[config.mk]
export PLATFORM = ihp-sg13g2
export DESIGN_NAME = br_wr_arb
export DESIGN_NICKNAME = d
export VERILOG_FILES = /design/src/rtl/br_wr_arb.sv
export SDC_FILE = /design/constraint.sdc
export NUM_CORES = 1
export LEC_CHECK = 0
export BUFFER_PORTS_ARGS = -buffer_cell sg13g2_buf_2
export CAP_MARGIN = 20
export CORE_UTILIZATION = 53
export CTS_CLUSTER_DIAMETER = 120
export DETAILED_ROUTE_END_ITERATION = 8
export GPL_TIMING_DRIVEN = 0
export PLACE_DENSITY = 0.81
export SETUP_SLACK_MARGIN = 0.1
export SYNTH_ARGS = -nofsm -noshare
export SYNTH_HDL_FRONTEND = slang
export SYNTH_SLANG_ARGS = --single-unit
[constraint.sdc]
create_clock -name clk -period 3.35 [get_ports clk]
set_input_delay 0.67 -clock clk [delete_from_list [all_inputs] [get_ports clk]]
set_output_delay 0.67 -clock clk [all_outputs]
set_load 0.01 [all_outputs]
[src/rtl/br_wr_arb.sv]
// br_wr_arb: write-port arbiter for the 32x32 register bank.
// Three one-entry slots (writeback, jump-link, flag) share one registered write
// channel (ew/wa/wd/wf); hazard/fl_hazard flag pending writes for the stall logic.
// Ports: clk, rst (async, active high); wb_*, jl_*, fl_* request/ready pairs;
// rd_addr_a/b hazard probes; hazard, fl_hazard; ew, wa, wd, wf bank write bus.
// Build option: define BR_ARB_FIXPRI_EN for fixed priority wb > jl > fl
// (the round-robin pointer then disappears).
module br_wr_arb #(
    parameter int AW    = 5,
    parameter int DW    = 32,
    parameter int JADDR = 31
) (
    input  logic          clk,
    input  logic          rst,
    input  logic          wb_valid,
    input  logic [AW-1:0] wb_addr,
    input  logic [DW-1:0] wb_data,
    output logic          wb_ready,
    input  logic          jl_valid,
    input  logic [DW-1:0] jl_data,
    output logic          jl_ready,
    input  logic          fl_valid,
    input  logic          fl_data,
    output logic          fl_ready,
    input  logic [AW-1:0] rd_addr_a,
    input  logic [AW-1:0] rd_addr_b,
    output logic          hazard,
    output logic          fl_hazard,
    output logic [1:0]    ew,
    output logic [AW-1:0] wa,
    output logic [DW-1:0] wd,
    output logic          wf
);

    localparam logic [AW-1:0] JA = AW'(JADDR);

    logic          s0_v;
    logic [AW-1:0] s0_a;
    logic [DW-1:0] s0_d;
    logic          s1_v;
    logic [DW-1:0] s1_d;
    logic          s2_v;
    logic          s2_d;

    // one-hot grant, computed from slots valid before the edge
    logic [2:0]    gnt;

`ifdef BR_ARB_FIXPRI_EN
    always_comb begin
        gnt = 3'b000;
        if (s0_v)      gnt = 3'b001;
        else if (s1_v) gnt = 3'b010;
        else if (s2_v) gnt = 3'b100;
    end
`else
    logic [1:0] ptr;

    // search starts just after the last winner
    always_comb begin
        gnt = 3'b000;
        case (ptr)
            2'd0: begin
                if (s1_v)      gnt = 3'b010;
                else if (s2_v) gnt = 3'b100;
                else if (s0_v) gnt = 3'b001;
            end
            2'd1: begin
                if (s2_v)      gnt = 3'b100;
                else if (s0_v) gnt = 3'b001;
                else if (s1_v) gnt = 3'b010;
            end
            default: begin
                if (s0_v)      gnt = 3'b001;
                else if (s1_v) gnt = 3'b010;
                else if (s2_v) gnt = 3'b100;
            end
        endcase
    end

    always_ff @(posedge clk or posedge rst) begin
        if (rst) begin
            ptr <= 2'd2;
        end else if (gnt[0]) begin
            ptr <= 2'd0;
        end else if (gnt[1]) begin
            ptr <= 2'd1;
        end else if (gnt[2]) begin
            ptr <= 2'd2;
        end
    end
`endif

    assign wb_ready = !s0_v;
    assign jl_ready = !s1_v;
    assign fl_ready = !s2_v;

    // the write currently on ew commits before the next edge, so only
    // slot contents count as hazards
    assign hazard = (s0_v && (s0_a != '0) &&
                     ((s0_a == rd_addr_a) || (s0_a == rd_addr_b))) ||
                    (s1_v && ((JA == rd_addr_a) || (JA == rd_addr_b)));
    assign fl_hazard = s2_v;

    always_ff @(posedge clk or posedge rst) begin
        if (rst) begin
            s0_v <= 1'b0;
            s0_a <= '0;
            s0_d <= '0;
            s1_v <= 1'b0;
            s1_d <= '0;
            s2_v <= 1'b0;
            s2_d <= 1'b0;
            ew   <= 2'b00;
            wa   <= '0;
            wd   <= '0;
            wf   <= 1'b0;
        end else begin
            ew <= 2'b00;
            if (gnt[0]) begin
                s0_v <= 1'b0;
                // r0 is hardwired: drop the write but still consume the slot
                if (s0_a != '0) begin
                    ew <= 2'b11;
                    wa <= s0_a;
                    wd <= s0_d;
                end
            end
            if (gnt[1]) begin
                s1_v <= 1'b0;
                ew   <= 2'b10;
                wa   <= JA;
                wd   <= s1_d;
            end
            if (gnt[2]) begin
                s2_v <= 1'b0;
                ew   <= 2'b01;
                wf   <= s2_d;
            end
            // a granted slot was full, so it cannot also load this edge
            if (wb_valid && !s0_v) begin
                s0_v <= 1'b1;
                s0_a <= wb_addr;
                s0_d <= wb_data;
            end
            if (jl_valid && !s1_v) begin
                s1_v <= 1'b1;
                s1_d <= jl_data;
            end
            if (fl_valid && !s2_v) begin
                s2_v <= 1'b1;
                s2_d <= fl_data;
            end
        end
    end

endmodule

==> results of run 1 <==
[cell usage after synthesis]
| cell type | count |
|---|---|
| and2_2 | 1 |
| dfrbpq_1 | 115 |
| a21o_1 | 2 |
| inv_1 | 7 |
| nor2_1 | 6 |
| a21oi_1 | 2 |
| buf_4 | 4 |
| mux2_1 | 135 |
| and2_1 | 2 |
| nand2b_1 | 2 |
| and4_1 | 2 |
| buf_2 | 2 |
| nor4_2 | 1 |
| buf_8 | 4 |
| inv_4 | 1 |
| nand2b_2 | 1 |
| a22oi_1 | 4 |
| nor2b_1 | 3 |
| buf_1 | 7 |
| or2_1 | 1 |
| nand2_1 | 11 |
| nand3_1 | 5 |
| nor3_1 | 2 |
| o21ai_1 | 5 |
| xor2_1 | 10 |
[critical path: stages]
cell	delay [ps]
buf_2	70
xor2_1	110
nor3_1	140
a22oi_1	100
o21ai_1	110
buf_2	110
[flip-flops by register name (all words and copies together) (netlist names), 2 cells and up]
register / cells
wa: 5
s0_a: 5
s1_d: 32
s0_d: 32
wd: 32
ptr: 2
ew: 2
[area by class of cell]
| class | instances | area [um^2] |
|---|---|---|
| Sequential cell | 115 | 5630 |
| Fill cell | 737 | 5350 |
| Multi-Input combinational cell | 195 | 3060 |
| Timing Repair Buffer | 162 | 1410 |
| Clock buffer | 49 | 856 |
| Buffer | 17 | 221 |
| Clock inverter | 13 | 70.8 |
| Inverter | 8 | 49.0 |
[metrics by stage]
step | setup TNS, ps | util | instances | total power, mW | setup slack, ps
after global placement | -18650 | 0.609 | 464 | 4.88 | -190
final | 0 | 0.679 | 559 | 6.11 | 1370
after detailed placement | 0 | 0.623 | 497 | 5.00 | 1390
after global routing | 0 | 0.679 | 559 | 6.41 | 1320
after floorplan | 0 | - | 335 | 4.42 | 500
after CTS | 0 | 0.679 | 559 | 6.14 | 1380
[routing by layer]
metal,part of all wire,up-vias,global-route usage
Metal2,0.56,1557,0.231
Metal1,-,1717,-
Metal5,0,-,0
Metal3,0.43,49,0.134
Metal4,0.015,0,0
[logic make-up after synthesis]
group | after synthesis
buffers and inverters | 25
AOI/OAI and AO/OA | 13
muxes | 135
and+or+nand+nor | 37
DFF | 115
xor gates and xnor gates | 10
[where the power goes]
group | switching [mW] | internal (mW)
Sequential | 0.261 | 2.83
Combinational | 0.710 | 1.17
Clock | 0.421 | 0.719
[worst max path at each step]
stage | from | endpoint | depth (start not counted)
5_1_grt | s0_a[3] | hazard | 5
3_5_place_dp | rd_addr_b[0] | hazard | 6
2_1_floorplan | rst | ew[0] | 1
6_report | rd_addr_b[0] | hazard | 6
4_1_cts | rd_addr_b[0] | hazard | 6
3_3_place_gp | rst | s2_d | 2
==> flow_metrics.py, run 1 <==
metrics = {
    "clock_network": {
        "cts_hold_buf": 0,
        "ctsResizeCount": 0,
        "htreeDepth": 5,
        "numCtsBuffers": 49,
        "cts_tree": "built",
        "path_clk_slew_ps": 40,
        "clockBufferDepth": 3,
        "post-cts-setup-buffers": 0,
        "insertion_delay_ps": 420,
        "root_buffer": "buf_4",
        "clock_sinks": 115,
    },
    "timing": {
        "fin_skew_ps": 9.02,
        "finalSetupViolations": 0,
        "fmax_mhz": 506,
        "hold_viol_final": 0,
        "period_needed_ps": 1980,
        "holdWs_ps": 295,
        "rsz0062_at_grt": "no",
        "drv_fanout": 1,
        "relSlewSlack": 0.891,
        "drv_slew": 0,
        "tightest_slew_ps": 272,
        "period_share": 0.590,
    },
    "global_route": {
        "overflow": 0,
        "grt_pass1_wl_um": 26400,
        "grt_max_degree": 17,
        "grt_pass1_vias": 3673,
        "grt_use_total": 0.0885,
        "antenna_found_initial": 0,
    },
    "job": {
        "drv_cap": 0,
    },
    "critical_path": {
        "rr_worst_depth": 9,
        "regToRegStartpoint": "s1_v",
        "crit_required_ps": 2680,
        "reg2reg_slack_ps": 1600,
        "endpoint_kind": "primary output",
        "r2r-end": "wd[21]",
        "crit_fanout": 2,
        "worst-setup-path-type": "in2out",
        "crit_path_start_kind": "input pin",
        "worstPathArrival_ps": 1310,
    },
    "floorplanning": {
        "rows": 34,
        "start_util": 0.538,
        "core-area_um2": 16700,
        "die_w_um": 165,
        "num_io_pins": 130,
        "taps": 0,
        "die_h_um": 165,
        "die_area_um2": 27200,
    },
    "finish": {
        "num-nets-final": 633,
        "final_cell_area_um2": 11300,
        "insertedDiodeCount": 0,
        "syn_to_final_growth_pct": 26.1,
        "final_common_cell": "mux2_1",
        "final_cell_mix": "mux2_1 (135), buf_2 (131), dfrbpq_1 (115), buf_1 (40), buf_4 (37)",
        "final_layout_size_suffix_gt1_frac": 0.343,
    },
    "placed_design": {
        "place_area_um2": 10400,
        "place_congestion": 0.563,
        "port_buffers": 129,
        "hpwl_um": 13300,
    },
    "synth": {
        "synth_comb_area_leader": "multiplexers",
        "synth_simple_gate_area_frac": 0.0374,
        "muxShareOfSynthArea": 0.273,
        "synth_top_cell_by_area": "dfrbpq_1",
        "yosysWarnings": 1,
        "synth.avg_cell_area_um2": 26.8,
        "synth_cell_type_count": 25,
        "synth_top_area_share": 0.628,
        "syn_nets": 420,
        "synthXorXnorAreaFrac": 0.0162,
        "syn_area_um2": 8970,
        "yosys-top-cells-area": "dfrbpq_1 (63%), mux2_1 (27%), xor2_1 (1.6%)",
        "synth_compound_area_frac": 0.0148,
        "netlist_instances": 335,
        "ys_ff_latch": 115,
        "synth.yosys.seq_area_share": 0.628,
    },
    "drt": {
        "wl_metal3_um": 7470,
        "drcViolationCount": 0,
        "wl_per_cell_um": 31.4,
        "wl_um": 17500,
        "metal4WireLength_um": 261,
        "routed_via_density": 5.94,
        "drt_iter0_drc": 122,
        "dr_total_vias": 3323,
        "wl_metal2_um": 9790,
        "postRouteAntennaNets": 0,
        "dr.pass1.iters": 4,
    },
    "power": {
        "ir_worst_vdd_uv": 2830,
        "power.leakage_nw": 424,
        "p_per_area_nw_per_um2": 541,
    },
    "outcome": {
        "violations": "max-fanout violations",
        "status": "finished with violations",
    },
    "hold_path": {
        "hold_end": "wa[3]",
        "worstHoldStart": "wa[3]",
        "min_path_type": "reg2reg",
        "hold-path-cell-count": 2,
    },
}
Note: power is estimated with default switching activity, not from simulation.
==> run 2, diff against run 1 <==
ABC_AREA = 1   (was not set)
CORE_UTILIZATION = 54   (was 53)
PLACE_DENSITY = 0.82   (was 0.81)
clock period = 2.05 ns   (was 3.35 ns; I/O delays follow)
==> flow_metrics.py, run 2 <==
metrics = {
    "placed_design": {
        "dpl.cell_count": 663,
        "place_area_um2": 11000,
        "place_congestion": 0.531,
        "dp_slack_ps": 282,
        "port_buffers": 129,
        "hpwl_um": 15800,
    },
    "timing": {
        "drv_slew": 0,
        "fin_skew_ps": 12.4,
        "period_needed_ps": 1760,
        "hold_viol_final": 0,
        "fmax_mhz": 569,
        "period_share": 0.858,
        "finalSetupTns_ps": 0,
        "relSlewSlack": 0.886,
        "drv_fanout": 1,
        "finalSetupViolations": 0,
        "tightest_slew_ps": 287,
        "fin_ws_ps": 292,
        "rsz0062_at_grt": "no",
    },
    "drt": {
        "wl_metal3_um": 8390,
        "drt_iter0_drc": 245,
        "dr_total_vias": 4113,
        "routed_via_density": 5.67,
        "postRouteAntennaNets": 0,
        "wl_per_cell_um": 28.6,
        "drcViolationCount": 0,
        "metal4WireLength_um": 482,
        "wl_metal2_um": 11800,
        "wl_um": 20700,
        "dr.pass1.iters": 4,
    },
    "floorplanning": {
        "start_util": 0.559,
        "rows": 34,
        "die_w_um": 167,
        "die_area_um2": 28000,
        "taps": 0,
        "core-area_um2": 17000,
        "num_io_pins": 130,
        "die_h_um": 167,
    },
    "clock_network": {
        "ctsResizeCount": 0,
        "cts_tree": "built",
        "htreeDepth": 5,
        "root_buffer": "buf_4",
        "cts_hold_buf": 0,
        "post-cts-setup-buffers": 0,
        "clockBufferDepth": 3,
        "numCtsBuffers": 49,
        "clock_sinks": 115,
        "path_clk_slew_ps": 40,
        "insertion_delay_ps": 430,
    },
    "global_route": {
        "antenna_found_initial": 0,
        "grt_pass1_wl_um": 31300,
        "grt_use_total": 0.100,
        "overflow": 0,
        "grt_max_degree": 17,
        "grt_pass1_vias": 4357,
    },
    "critical_path": {
        "crit_path_start_kind": "flip-flop",
        "cp_common_cell": "nand2_2",
        "endpoint_kind": "flip-flop",
        "max_stage_delay_ps": 250,
        "regToRegStartpoint": "fl_hazard",
        "crit_chain": "inv_2 > nand2_1 > o21ai_1 > buf_4 > nand2_2 > buf_4 > nand2_2 > buf_8 > buf_1 > buf_16 > buf_1 > nand2_2 > nand2_1",
        "worst-setup-path-type": "reg2reg",
        "crit_fanout": 8,
        "r2r-end": "wd[5]",
        "reg2reg_slack_ps": 290,
        "worstPathArrival_ps": 2060,
        "rr_worst_depth": 13,
        "crit_required_ps": 2350,
        "setup.worst_path.start": "fl_hazard",
        "slowest_stage": "buf_1",
    },
    "synth": {
        "netlist_instances": 489,
        "synth_top_area_share": 0.595,
        "ys_top_cells_by_count": "nand2_1 (160), dfrbpq_1 (115), mux2_1 (67)",
        "synth.avg_cell_area_um2": 19.4,
        "synth.yosys.seq_area_share": 0.595,
        "synth_top_cell_by_area": "dfrbpq_1",
        "yosys-top-cells-area": "dfrbpq_1 (59%), mux2_1 (13%), nand2_1 (12%)",
        "synth_flop_cell": "dfrbpq_1",
        "yosysWarnings": 1,
        "syn_area_um2": 9470,
        "ys_ff_latch": 115,
        "synth_cell_type_count": 24,
        "syn_nets": 574,
        "yosysMostFrequentCell": "nand2_1",
    },
    "power": {
        "power_mw": 10.5,
        "p_per_area_nw_per_um2": 884,
        "ir_worst_vdd_uv": 28800,
        "power.leakage_nw": 400,
    },
    "hold_path": {
        "hold_end": "s0_a[0]",
        "min_path_type": "in2reg",
        "worstHoldStart": "wb_addr[0]",
        "hold-path-cell-count": 3,
    },
    "outcome": {
        "violations": "max-fanout violations",
        "status": "finished with violations",
    },
    "finish": {
        "top_regs": "s0_d x32, s1_d x32, wd x32",
        "insertedDiodeCount": 0,
        "final_layout_size_suffix_gt1_frac": 0.306,
        "final_common_cell": "nand2_1",
        "instances_no_fill": 725,
        "final_cell_mix": "nand2_1 (160), buf_2 (137), dfrbpq_1 (115), mux2_1 (67), buf_1 (59)",
        "num-nets-final": 799,
        "syn_to_final_growth_pct": 25.6,
        "final_cell_area_um2": 11900,
    },
    "job": {
        "drv_cap": 0,
    },
}
==> run 2: cell count changes in the layout (fill, tap and decap cells not counted), sizes merged, moves of 6 or more <==
cell   previous run  this run
a21oi             2         8
buf             228       252
mux2            135        67
nand2            11       183
nand3             5        36
nor2              6        12
o21ai             5        11
xnor2             0         7
xor2             10         3
==> run 2: through the flow <==
step / util / hold slack (ps)
after floorplan: - / 271
after global placement: 0.628 / 280
after detailed placement: 0.647 / 285
after CTS: 0.701 / 162
after global routing: 0.701 / 145
final: 0.701 / 170
==> run 2: metal layers <==
| layer | global-route usage | up-vias | share of wire |
|---|---|---|---|
| Metal1 | - | 2152 | - |
| Metal2 | 0.274 | 1863 | 0.57 |
| Metal3 | 0.143 | 96 | 0.41 |
| Metal4 | 0.000813 | 2 | 0.023 |
| Metal5 | 0 | - | 0.00048 |
==> run 2: cell families after synthesis <==
family | Yosys count | synth area share
AND/OR/NAND/NOR | 236 | 0.198
XOR/XNOR | 10 | 0.0153
buffers and inverters | 42 | 0.0452
AO/OA/AOI/OAI | 19 | 0.0182
multiplexers | 67 | 0.128
flip-flops | 115 | 0.595
==> run 2: final cells by class <==
cell class              count  area, um^2
flip-flops and latches    115        5630
plain buffers              29         347
clock buffers              49         856
multi-input cells         332        3410
fillers                   809        5060
repair buffers            174        1500
inverters                  13        83.5
clock inverters            13        70.8
==> run 2: worst max-delay path: cells and delay by family (launching register included) <==
family / cells / cell delay [ps]
flops: 1 / 220
compound gates: 1 / 110
simple gates: 5 / 290
buf+inv: 7 / 1010
==> run 2: where the power goes <==
group | total, mW | switching [mW] | internal, mW
registers | 5.08 | 0.433 | 4.65
clock network | 1.89 | 0.713 | 1.18
logic | 3.56 | 1.89 | 1.67
==> run 2: worst max path at each step <==
stage / endpoint / cells past startpoint
after global placement: wa[2] / 2
after CTS: wd[7] / 13
final: wd[5] / 13
after global routing: wd[5] / 13
after floorplan: ew[0] / 1
after detailed placement: wd[9] / 13
==> run 3, diff against run 2 <==
CORE_UTILIZATION = 45   (was 54)
PLACE_DENSITY = 0.7   (was 0.82)
==> flow_metrics.py, run 3 (same netlist as run 2, synthesis figures left out) <==
metrics = {
    "timing": {
        "period_needed_ps": 1820,
        "drv_slew": 0,
        "rsz0062_at_grt": "no",
        "drv_fanout": 1,
        "finalSetupTns_ps": 0,
        "holdWs_ps": 237,
        "fin_skew_ps": 10.0,
        "fmax_mhz": 550,
        "finalSetupViolations": 0,
        "relSlewSlack": 0.866,
        "hold_viol_final": 0,
        "tightest_slew_ps": 337,
        "fin_ws_ps": 231,
        "period_share": 0.887,
    },
    "critical_path": {
        "endpoint_kind": "flip-flop",
        "r2r-end": "wd[5]",
        "worst-setup-path-type": "reg2reg",
        "crit_required_ps": 2280,
        "reg2reg_slack_ps": 230,
        "worstPathArrival_ps": 2050,
        "setup.worst_path.start": "fl_hazard",
        "crit_fanout": 8,
        "crit_path_start_kind": "flip-flop",
        "rr_worst_depth": 13,
        "regToRegStartpoint": "fl_hazard",
    },
    "global_route": {
        "grt_max_degree": 17,
        "grt_pass1_wl_um": 31700,
        "grt_pass1_vias": 4436,
        "grt_use_total": 0.0870,
        "antenna_found_initial": 0,
        "overflow": 0,
    },
    "drt": {
        "wl_metal3_um": 8960,
        "postRouteAntennaNets": 0,
        "dr.pass1.iters": 4,
        "wl_metal2_um": 11300,
        "drcViolationCount": 0,
        "wl_per_cell_um": 28.3,
        "wl_um": 20500,
        "routed_via_density": 5.53,
        "metal4WireLength_um": 261,
        "dr_total_vias": 4006,
        "drt_iter0_drc": 195,
    },
    "finish": {
        "final_common_cell": "nand2_1",
        "final_cell_area_um2": 12500,
        "fin_util": 0.604,
        "final_cell_mix": "nand2_1 (160), buf_2 (137), dfrbpq_1 (115), mux2_1 (67), buf_1 (58)",
        "final_layout_size_suffix_gt1_frac": 0.307,
        "insertedDiodeCount": 0,
        "instances_no_fill": 724,
        "top_regs": "s0_d x32, s1_d x32, wd x32",
        "syn_to_final_growth_pct": 32.4,
        "nFillCells": 1067,
        "num-nets-final": 798,
    },
    "clock_network": {
        "post-cts-setup-buffers": 0,
        "path_clk_slew_ps": 20,
        "root_buffer": "buf_8",
        "numCtsBuffers": 49,
        "ctsResizeCount": 0,
        "clock_sinks": 115,
        "insertion_delay_ps": 360,
        "cts_hold_buf": 0,
        "clockBufferDepth": 3,
        "htreeDepth": 5,
        "cts_tree": "built",
    },
    "placed_design": {
        "hpwl_um": 16100,
        "port_buffers": 129,
        "place_area_um2": 11000,
        "dpl.cell_count": 662,
        "dp_slack_ps": 234,
        "place_congestion": 0.544,
    },
    "power": {
        "power_mw": 11.8,
        "switching_share": 0.268,
        "internal-power_mw": 8.66,
        "clkPwrFrac": 0.272,
        "power.leakage_nw": 615,
        "ir_worst_vdd_uv": 8280,
        "p_per_area_nw_per_um2": 943,
        "p_seq_frac": 0.429,
        "p_sw_mw": 3.17,
        "combPwrFrac": 0.299,
    },
    "hold_path": {
        "worstHoldStart": "wb_data[12]",
        "min_path_type": "in2reg",
        "hold_end": "s0_d[12]",
        "hold-path-cell-count": 2,
    },
    "floorplanning": {
        "die_h_um": 180,
        "die_w_um": 180,
        "start_util": 0.457,
        "taps": 0,
        "core-area_um2": 20800,
        "die_area_um2": 32400,
        "num_io_pins": 130,
        "rows": 38,
    },
    "outcome": {
        "status": "finished with violations",
        "violations": "max-fanout violations",
    },
    "job": {
        "drv_cap": 0,
    },
}
-- run 3: power by group through the flow --
stage,clock network [mW],logic (mW),registers [mW]
final,3.22,3.53,5.08
after floorplan,0,2.33,5.05
after global placement,0,3.26,5.08
after global routing,3.38,3.94,5.17
after CTS,3.24,3.58,5.09
after detailed placement,0,3.55,5.10
-- run 3: worst max path at each step --
stage | endpoint | slack (ps) | cells after the start
2_1_floorplan | ew[0] | 420 | 1
3_3_place_gp | ew[0] | 4 | 2
3_5_place_dp | wd[19] | 230 | 13
4_1_cts | wd[5] | 220 | 13
5_1_grt | wd[5] | 100 | 13
6_report | wd[5] | 230 | 13
-- run 3: cell type report --
| class | instances | area (um^2) | area share |
|---|---|---|---|
| plain buffers | 29 | 347 | 0.0276 |
| clock buffers | 49 | 1500 | 0.120 |
| clock inverters | 13 | 70.8 | 0.00564 |
| inverters | 13 | 83.5 | 0.00666 |
| multi-input cells | 332 | 3410 | 0.272 |
| flip-flops and latches | 115 | 5630 | 0.449 |
| repair buffers | 173 | 1490 | 0.119 |
-- run 3: critical path, cell delays in order, from the launching register on --
cell,delay (ps)
dfrbpq_1,200
inv_2,80
nand2_1,70
o21ai_1,110
buf_4,140
nand2_2,50
buf_4,110
nand2_2,50
buf_8,80
buf_1,280
buf_16,160
buf_1,250
nand2_2,90
nand2_1,40
-- run 3: layer usage --
metal,vias to the layer above,GRT usage,part of all wire
Metal1,2155,-,-
Metal2,1814,0.224,0.55
Metal5,-,0,0
Metal4,0,0,0.013
Metal3,37,0.134,0.44
